==> config.mk <==
export PLATFORM = asap7
export DESIGN_NAME = mc_control_unit
export DESIGN_NICKNAME = d
export VERILOG_FILES = /design/src/rtl/mips_ctrl_pkg.sv /design/src/rtl/alu_decoder.sv /design/src/rtl/mc_control_unit.sv
export SDC_FILE = /design/constraint.sdc
export NUM_CORES = 1
export LEC_CHECK = 0
export BUFFER_PORTS_ARGS = -buffer_cell BUFx2_ASAP7_75t_R
export CORE_MARGIN = 0.75
export CORE_UTILIZATION = 49
export CORNER = BC
export DETAILED_ROUTE_END_ITERATION = 10
export PLACE_DENSITY = 0.85
export SYNTH_ARGS = -nofsm -noshare
export SYNTH_HDL_FRONTEND = slang
export SYNTH_SLANG_ARGS = --single-unit
==> constraint.sdc <==
# times in ps, capacitances in fF
create_clock -name CLK -period 320 [get_ports CLK]
set_input_delay 64 -clock CLK [delete_from_list [all_inputs] [get_ports CLK]]
set_output_delay 64 -clock CLK [all_outputs]
set_load 5 [all_outputs]
==> src/rtl/mips_ctrl_pkg.sv <==
// ---------------------------------------------------------------------------
// mips_ctrl_pkg
// Shared encodings for the multi-cycle MIPS control unit and the ALU decoder:
// FSM state type, opcode/funct values, ALU operation codes, ALU operand-B and
// next-PC select codes, and the packed control word driven by the FSM.
// No ports (package).
// ---------------------------------------------------------------------------
package mips_ctrl_pkg;

  // FSM states
  typedef enum logic [3:0] {
    FETCH     = 4'd0,
    DECODE    = 4'd1,
    MEM_ADDR  = 4'd2,
    MEM_READ  = 4'd3,
    MEM_WB    = 4'd4,
    MEM_WRITE = 4'd5,
    EXEC_R    = 4'd6,
    R_WB      = 4'd7,
    EXEC_I    = 4'd8,
    I_WB      = 4'd9,
    BRANCH    = 4'd10,
    JUMP      = 4'd11
  } state_t;

  // Opcodes (INST[31:26])
  localparam logic [5:0] OP_RTYPE = 6'b000000;
  localparam logic [5:0] OP_LW    = 6'b100011;
  localparam logic [5:0] OP_SW    = 6'b101011;
  localparam logic [5:0] OP_BEQ   = 6'b000100;
  localparam logic [5:0] OP_ADDI  = 6'b001000;
  localparam logic [5:0] OP_J     = 6'b000010;

  // R-type funct codes (INST[5:0])
  localparam logic [5:0] FN_ADD = 6'b100000;
  localparam logic [5:0] FN_SUB = 6'b100010;
  localparam logic [5:0] FN_AND = 6'b100100;
  localparam logic [5:0] FN_OR  = 6'b100101;
  localparam logic [5:0] FN_SLT = 6'b101010;

  // ALU operation codes
  localparam logic [3:0] ALU_ADD = 4'b0010;
  localparam logic [3:0] ALU_SUB = 4'b0110;
  localparam logic [3:0] ALU_AND = 4'b0000;
  localparam logic [3:0] ALU_OR  = 4'b0001;
  localparam logic [3:0] ALU_SLT = 4'b0111;

  // ALU operand-B select
  localparam logic [1:0] SRCB_RT     = 2'b00;
  localparam logic [1:0] SRCB_FOUR   = 2'b01;
  localparam logic [1:0] SRCB_IMM    = 2'b10;
  localparam logic [1:0] SRCB_IMM_SH = 2'b11;

  // Next-PC select
  localparam logic [1:0] PC_ALU    = 2'b00;
  localparam logic [1:0] PC_ALUOUT = 2'b01;
  localparam logic [1:0] PC_JUMP   = 2'b10;

  // Width of the memory wait counter (covers MEM_LAT 0..15)
  localparam int CNT_W = 4;

  // Full control word produced by the FSM each cycle
  typedef struct packed {
    logic       pc_write;
    logic       iord;
    logic       ir_write;
    logic       reg_dst;
    logic       reg_write;
    logic       alu_src_a;
    logic [1:0] alu_src;
    logic [3:0] alu_control;
    logic [1:0] pc_source;
    logic       mem_write;
    logic       mem_read;
    logic       mem_to_reg;
    logic       illegal;
  } ctrl_t;

  // True for the two opcodes that go through address calculation
  function automatic logic is_mem_op(input logic [5:0] op);
    return (op == OP_LW) || (op == OP_SW);
  endfunction

endpackage

==> src/rtl/alu_decoder.sv <==
// ---------------------------------------------------------------------------
// alu_decoder
// Combinational R-type funct -> ALU operation decode.
// Ports:
//   funct       in  6  INST[5:0]
//   alu_control out 4  ALU operation code
//   illegal     out 1  funct is not one of add/sub/and/or/slt
// ---------------------------------------------------------------------------
module alu_decoder
  import mips_ctrl_pkg::*;
(
  input  logic [5:0] funct,
  output logic [3:0] alu_control,
  output logic       illegal
);

  always_comb begin
    alu_control = ALU_ADD;
    illegal     = 1'b0;
    case (funct)
      FN_ADD:  alu_control = ALU_ADD;
      FN_SUB:  alu_control = ALU_SUB;
      FN_AND:  alu_control = ALU_AND;
      FN_OR:   alu_control = ALU_OR;
      FN_SLT:  alu_control = ALU_SLT;
      default: illegal     = 1'b1;
    endcase
  end

endmodule

==> src/rtl/mc_control_unit.sv <==
// ---------------------------------------------------------------------------
// mc_control_unit
// Multi-cycle MIPS control unit: Moore FSM sequencing fetch, decode, execute,
// memory and write-back, with a wait counter that stretches each memory state
// to MEM_LAT+1 cycles.
// Parameters: MEM_LAT (0..15) extra memory wait cycles, ALU_W ALUcontrol width.
// Ports:
//   CLK, RST (async, active-high)
//   OPCODE[5:0], FUNCT[5:0]  fields of the instruction register
//   isZero                   ALU zero flag (only used in BRANCH)
//   PCWrite, IorD, IRWrite, regDst, regWrite, ALUSrcA, ALUSrc[1:0],
//   ALUcontrol[ALU_W-1:0], PCSource[1:0], memWrite, memRead, memtoReg,
//   illegal (one-cycle pulse on unsupported opcode/funct)
// ---------------------------------------------------------------------------
module mc_control_unit
  import mips_ctrl_pkg::*;
#(
  parameter int unsigned MEM_LAT = 0,
  parameter int unsigned ALU_W   = 4
) (
  input  logic             CLK,
  input  logic             RST,
  input  logic [5:0]       OPCODE,
  input  logic [5:0]       FUNCT,
  input  logic             isZero,
  output logic             PCWrite,
  output logic             IorD,
  output logic             IRWrite,
  output logic             regDst,
  output logic             regWrite,
  output logic             ALUSrcA,
  output logic [1:0]       ALUSrc,
  output logic [ALU_W-1:0] ALUcontrol,
  output logic [1:0]       PCSource,
  output logic             memWrite,
  output logic             memRead,
  output logic             memtoReg,
  output logic             illegal
);

  localparam logic [CNT_W-1:0] LAT     = CNT_W'(MEM_LAT);
  localparam logic [CNT_W-1:0] CNT_ONE = CNT_W'(1);

  state_t           state_reg, state_next;
  logic [CNT_W-1:0] cnt_reg, cnt_next;
  // lw/sw choice is captured in DECODE so MEM_ADDR need not look at OPCODE
  logic             store_reg, store_next;

  logic [3:0] dec_alu_control;
  logic       dec_illegal;
  ctrl_t      ctrl;
  ctrl_t      ctrl_out;

  alu_decoder u_alu_decoder (
    .funct       (FUNCT),
    .alu_control (dec_alu_control),
    .illegal     (dec_illegal)
  );

  always_ff @(posedge CLK or posedge RST) begin
    if (RST) begin
      state_reg <= FETCH;
      cnt_reg   <= '0;
      store_reg <= 1'b0;
    end else begin
      state_reg <= state_next;
      cnt_reg   <= cnt_next;
      store_reg <= store_next;
    end
  end

  always_comb begin
    state_next = state_reg;
    cnt_next   = cnt_reg;
    store_next = store_reg;
    ctrl       = '0;

    case (state_reg)
      FETCH: begin
        ctrl.mem_read    = 1'b1;
        ctrl.ir_write    = 1'b1;
        ctrl.alu_src     = SRCB_FOUR;
        ctrl.alu_control = ALU_ADD;
        ctrl.pc_source   = PC_ALU;
        ctrl.pc_write    = 1'b1;
        state_next       = DECODE;
      end

      DECODE: begin
        // Branch target computed speculatively into ALUOut
        ctrl.alu_src     = SRCB_IMM_SH;
        ctrl.alu_control = ALU_ADD;
        store_next       = (OPCODE == OP_SW);
        if (is_mem_op(OPCODE)) begin
          state_next = MEM_ADDR;
        end else begin
          case (OPCODE)
            OP_RTYPE: state_next = EXEC_R;
            OP_ADDI:  state_next = EXEC_I;
            OP_BEQ:   state_next = BRANCH;
            OP_J:     state_next = JUMP;
            default: begin
              state_next   = FETCH;
              ctrl.illegal = 1'b1;
            end
          endcase
        end
      end

      MEM_ADDR: begin
        ctrl.alu_src_a   = 1'b1;
        ctrl.alu_src     = SRCB_IMM;
        ctrl.alu_control = ALU_ADD;
        cnt_next         = LAT;
        state_next       = store_reg ? MEM_WRITE : MEM_READ;
      end

      MEM_READ: begin
        ctrl.mem_read = 1'b1;
        ctrl.iord     = 1'b1;
        if (cnt_reg == '0) state_next = MEM_WB;
        else               cnt_next   = cnt_reg - CNT_ONE;
      end

      MEM_WRITE: begin
        ctrl.mem_write = 1'b1;
        ctrl.iord      = 1'b1;
        if (cnt_reg == '0) state_next = FETCH;
        else               cnt_next   = cnt_reg - CNT_ONE;
      end

      MEM_WB: begin
        ctrl.reg_write  = 1'b1;
        ctrl.reg_dst    = 1'b0;
        ctrl.mem_to_reg = 1'b1;
        state_next      = FETCH;
      end

      EXEC_R: begin
        ctrl.alu_src_a   = 1'b1;
        ctrl.alu_src     = SRCB_RT;
        ctrl.alu_control = dec_alu_control;
        if (dec_illegal) begin
          ctrl.illegal = 1'b1;
          state_next   = FETCH;
        end else begin
          state_next   = R_WB;
        end
      end

      R_WB: begin
        ctrl.reg_write  = 1'b1;
        ctrl.reg_dst    = 1'b1;
        ctrl.mem_to_reg = 1'b0;
        state_next      = FETCH;
      end

      EXEC_I: begin
        ctrl.alu_src_a   = 1'b1;
        ctrl.alu_src     = SRCB_IMM;
        ctrl.alu_control = ALU_ADD;
        state_next       = I_WB;
      end

      I_WB: begin
        ctrl.reg_write  = 1'b1;
        ctrl.reg_dst    = 1'b0;
        ctrl.mem_to_reg = 1'b0;
        state_next      = FETCH;
      end

      BRANCH: begin
        // The only Mealy-style output: the PC loads only if rs == rt
        ctrl.alu_src_a   = 1'b1;
        ctrl.alu_src     = SRCB_RT;
        ctrl.alu_control = ALU_SUB;
        ctrl.pc_source   = PC_ALUOUT;
        ctrl.pc_write    = isZero;
        state_next       = FETCH;
      end

      JUMP: begin
        ctrl.pc_source = PC_JUMP;
        ctrl.pc_write  = 1'b1;
        state_next     = FETCH;
      end

      default: state_next = FETCH;
    endcase
  end

  // Outputs are forced low combinationally while RST is high so that an
  // in-flight memWrite/regWrite is cut before the next clock edge.
  assign ctrl_out = RST ? '0 : ctrl;

  assign PCWrite    = ctrl_out.pc_write;
  assign IorD       = ctrl_out.iord;
  assign IRWrite    = ctrl_out.ir_write;
  assign regDst     = ctrl_out.reg_dst;
  assign regWrite   = ctrl_out.reg_write;
  assign ALUSrcA    = ctrl_out.alu_src_a;
  assign ALUSrc     = ctrl_out.alu_src;
  assign ALUcontrol = ALU_W'(ctrl_out.alu_control);
  assign PCSource   = ctrl_out.pc_source;
  assign memWrite   = ctrl_out.mem_write;
  assign memRead    = ctrl_out.mem_read;
  assign memtoReg   = ctrl_out.mem_to_reg;
  assign illegal    = ctrl_out.illegal;

endmodule
# Word level (Yosys, flattened, before mapping)
# Cells that the tools add are included.
# classes
n_eq_ne,24
n_mux,25
n_reduce_logical,15
n_addsub,1
# op_table
operator,n
$eq 6x6->1 const B,7
$pmux 6 s5,1
$pmux 4 s7,1
$mux 18,1
$eq 4x3->1 const B,4
$eq 4x4->1 const B,4
$mux 4,4
$pmux 4 s4,1
$pmux 3 s4,1
$reduce_or 2->1,5
$mux 1,9
$eq 4x2->1 const B,2
$logic_not 4->1,2
$pmux 2 s2,2
$pmux 4 s2,1
$reduce_or 4->1,2
$eq 6x2->1 const B,1
$eq 6x3->1 const B,1
$eq 6x4->1 const B,1
$logic_not 6->1,1
$mux 3,2
$ne 2x2->1 const B,3
$reduce_or 5->1,1
$eq 4x1->1 const B,1
5 further kinds,7
# word_totals
out_inout_bits,18
input_bits,15
word_cells,68
reg_bits,9

# Longest topological paths before layout
# depth
ltp_word,6
mapped_depth,6
ltp_nobuf,5

# Modules after synthesis
# A second synthesis with hierarchy kept.
# hier_totals
hier_cells,129
area_unflattened_um2,15.119
# by_module_without_submodules
module,seq_area_each_um2,area_per_inst_um2,cells_per_inst,instances
mc_control_unit,3.412,13.764,113,1
alu_decoder,0.000,1.356,16,1

# Worst setup path before layout
# No wires, ideal clock.
# synth_path
path_kind,input -> output
startpoint,input port OPCODE[2]
endpoint,output port illegal
cell_stages,6
path_slack_ps,84.1
n_path_buf,1
t_required_ps,256.0
arrival_time_ps,171.9
cell_sequence,BUFx2 INVx1 AND5x1 INVx1 AND4x1 AO22x1
# synth_via
elab_chain_len,6
elab_cells_between_ends,12
cone_classes,eq/ne (5); mux (4); reduce/logical (3)
# synth_lines
element,line,rtl
start: declaration,mc_control_unit.sv:23,"input logic [5:0] OPCODE,"
$eq 6x2->1 (tied with other cells),mc_control_unit.sv:97,case (OPCODE)
$reduce_or 4->1 (no line),--,
$mux 1,mc_control_unit.sv:97,
$mux 1 *,mc_control_unit.sv:94,if (is_mem_op(OPCODE)) begin
$pmux 1 s2 *,mc_control_unit.sv:78,case (state_reg)
$mux 18 *,mc_control_unit.sv:194,assign ctrl_out = RST ? '0 : ctrl;
end: declaration,mc_control_unit.sv:38,output logic illegal
# Every way passes the cells marked *; elsewhere a longest branch is shown, timed or not.

# Worst setup path after layout
# layout_path
startpoint,register state_reg[1]
endpoint,output port ALUcontrol[1]
# layout_via
elab_chain_len,4
elab_cells_between_ends,9
cone_classes,eq/ne (5); mux (2); reduce/logical (2)
# layout_lines
element,line,rtl
start: declaration,mc_control_unit.sv:44,"state_t state_reg, state_next;"
start signal: assignment,mc_control_unit.sv:66,state_reg <= state_next;
$eq 4x4->1 / $eq 4x2->1 (equally long branches),mc_control_unit.sv:78,
$reduce_or 2->1 (no line),--,
$pmux 6 s5 *,mc_control_unit.sv:78,
$mux 18 *,mc_control_unit.sv:194,
end: declaration,mc_control_unit.sv:33,"output logic [ALU_W-1:0] ALUcontrol,"
# Marked as above.

==> flow_summary.toml <==
[finish]
finalNonFillerCells = 203
drive_gt1_share_pct = 36.97
final_core_util_pct = 64.95
multi_input_area_um2 = 9.258
fin_nets = 181
syn_to_final_growth_pct = 25.03
num_antenna_cells = 0
seqCellArea_um2 = 3.412
most-common-layout-cells = "35 x BUFx2, 20 x INVx1, 11 x AND3x1, 10 x AND2x2"
fill_cells = 158
fin_area_um2 = 17.99
layout_commonest_cell = "BUFx2"

[placement]
place_inst = 199
place_area_um2 = 17.70
dpl.hpwl_um = 230.9
post-place-ws_ps = 66.82
io_buffer_count = 31
finalWeightedCongestion = 0.4809

[sta]
hold_viol = 0
setup_viol = 0
relSlewSlack_pct = 73.39
whs_ps = 40.76
period_needed_ps = 281.5
max_slew.worst_pin.slew_ps = 85.17
setup_slack_ps = 38.55
fmax_mhz = 3553
rsz0062_at_grt = "no"
drv_slew = 0
period_share_pct = 87.95
finalSetupTns_ps = 0
clock_skew_ps = 2.075

[die]
die_h_um = 6.919
start_util_pct = 51.95
core_um2 = 27.70
fp-row-count = 19
pin_count = 33
die_width_um = 6.919
dieArea_um2 = 47.87

[drt]
wl_m3_um = 140
m4_length_um = 31
first_iter_violations = 63
vias = 1300
drt_wl_total_um = 287
wl_per_cell_um = 1.414
drc = 0
drt-m2-wl_um = 107
firstDrtPassIters = 2
post_drt_via_cell_ratio = 6.404
antenna_left = 0

[worst_setup_path]
path_max_fanout = 7
start_kind = "flop"
crit_start = "state_reg[1]$_DFFE_PP0P_"
crit_type = "flop to primary output"
crit_arrival_ps = 217
r2r_start = "state_reg[2]$_DFFE_PP0P_"
cp-end-kind = "primary output"
critPathRequiredTime_ps = 256
ff2ff_path_depth = 5
r2r_end = "cnt_reg[2]$_DFFE_PP0P_"
worst-r2r-setup-slack_ps = 105

[clock_tree]
clock_sinks = 9
clk_path_buf_depth = 2
cts_hold_buffers = 0
root_buffer = "BUFx2"
cts_resized = 0
cts_buffers = 3
htreeDepth = 1
worstSkewPairLatency_ps = 28
cts.clk_slew.worst_paths_ps = 14
post-cts-setup-buffers = 0
cts_tree = "built"

[grt]
grt_max_degree = 14
grtUsageTotal_pct = 7.603
grt_pass1_vias = 1209
grt_pass1_wl_um = 499
grt-ovfl-total = 0

[power]
p_sw_share_pct = 47.37
p_seq_share_pct = 18.9
p_clk_share_pct = 14.4
p_int_uw = 113.2
combPwrFrac_pct = 66.7
power.density_nw_per_um2 = 11960
leakage_nw = 10.18
p_total_uw = 215.2
irDropWorstVdd_mv = 7.065
power.switching_uw = 101.9

[yosys]
synth_flop_cell = "DFFASRHQNx1"
yosysSeqAreaShare_pct = 23.71
synthArstFlopShare_pct = 100.0
ys_seq_elements = 9
synth_cells = 127
avgSynthCellArea_um2 = 0.1133
synth_area_um2 = 14.39
yosys_warnings = 1
yosysUniqueCellTypes = 31

[status]
status = "complete, no violations"

[min_path]
hold_path_depth = 1
hp-start = "cnt_reg[3]$_DFFE_PP0P_"
hold_end = "cnt_reg[3]$_DFFE_PP0P_"
worstHoldPathType = "flop to flop"

[job]
maxCapViolCount = 0
## power groups by stage
stage          Clock (mW)  Combinational [mW]  Sequential [mW]
2_1_floorplan           0               0.120           0.0381
3_3_place_gp            0               0.142           0.0413
3_5_place_dp            0               0.144           0.0414
4_1_cts            0.0311               0.144           0.0408
5_1_grt            0.0333               0.150           0.0411
6_report           0.0309               0.144           0.0407
## final cells by class
type | instances | share of cell area, %
multi-input cells | 87 | 51.46
well taps | 38 | 6.159
inverters | 20 | 4.862
flip-flops and latches | 9 | 18.96
tie cells | 10 | 2.431
clock buffers | 4 | 1.621
repair buffers | 35 | 14.51
## worst max path at each step
stage | end | slack [ps]
global placement | PCWrite | 70
detailed placement | PCWrite | 67
CTS | ALUcontrol[1] | 40
global route | ALUcontrol[1] | 32
finish | ALUcontrol[1] | 39
floorplan | illegal | 84
## synthesized netlist by cell type, drive strengths merged, types with 3 or more instances
cell       count  area (um2)
AND2          10      0.8748
AND3          11      0.9623
AND4           8      0.8165
AO21           7      0.6124
AO22           4      0.5249
AO32           3      0.3499
AOI22          3      0.4374
BUF            9      0.7582
DFFASRHQN      9       3.412
INV           20      0.8748
NAND2          3      0.3208
NOR2           7      0.6124
OA211          4      0.4666
OR3            6      0.5395
OR4            4      0.4082
XNOR2          5      0.8311
## critical path, stage by stage, from the launching register on
cell and delay (ps):
DFFASRHQNx1 60, INVx1 25, AND2x2 30, AO22x1 22
AO22x1 19, AND2x2 14, BUFx2 19
## routing by layer
metal	global-route usage (%)	share of wire [%]	up-vias
M7	0	0	-
M6	0	0	0
M5	2.232	2.8	0
M4	2.073	11	13
M3	15.04	49	93
M2	17.67	37	686
M1	-	-	508
## cell families (layout without fill, tap and decap cells)
logic type             count (synthesis)  count (layout)  synth area share, %
AND/OR/NAND/NOR                       56              56                37.39
AO/OA/AOI/OAI                         25              25                20.06
buffers and inverters                 29              59                11.35
flip-flops                             9               9                23.71
XOR/XNOR                               6               6                6.890
other                                  2              10               0.6079
No activity file was read; power rests on OpenSTA's default activity.
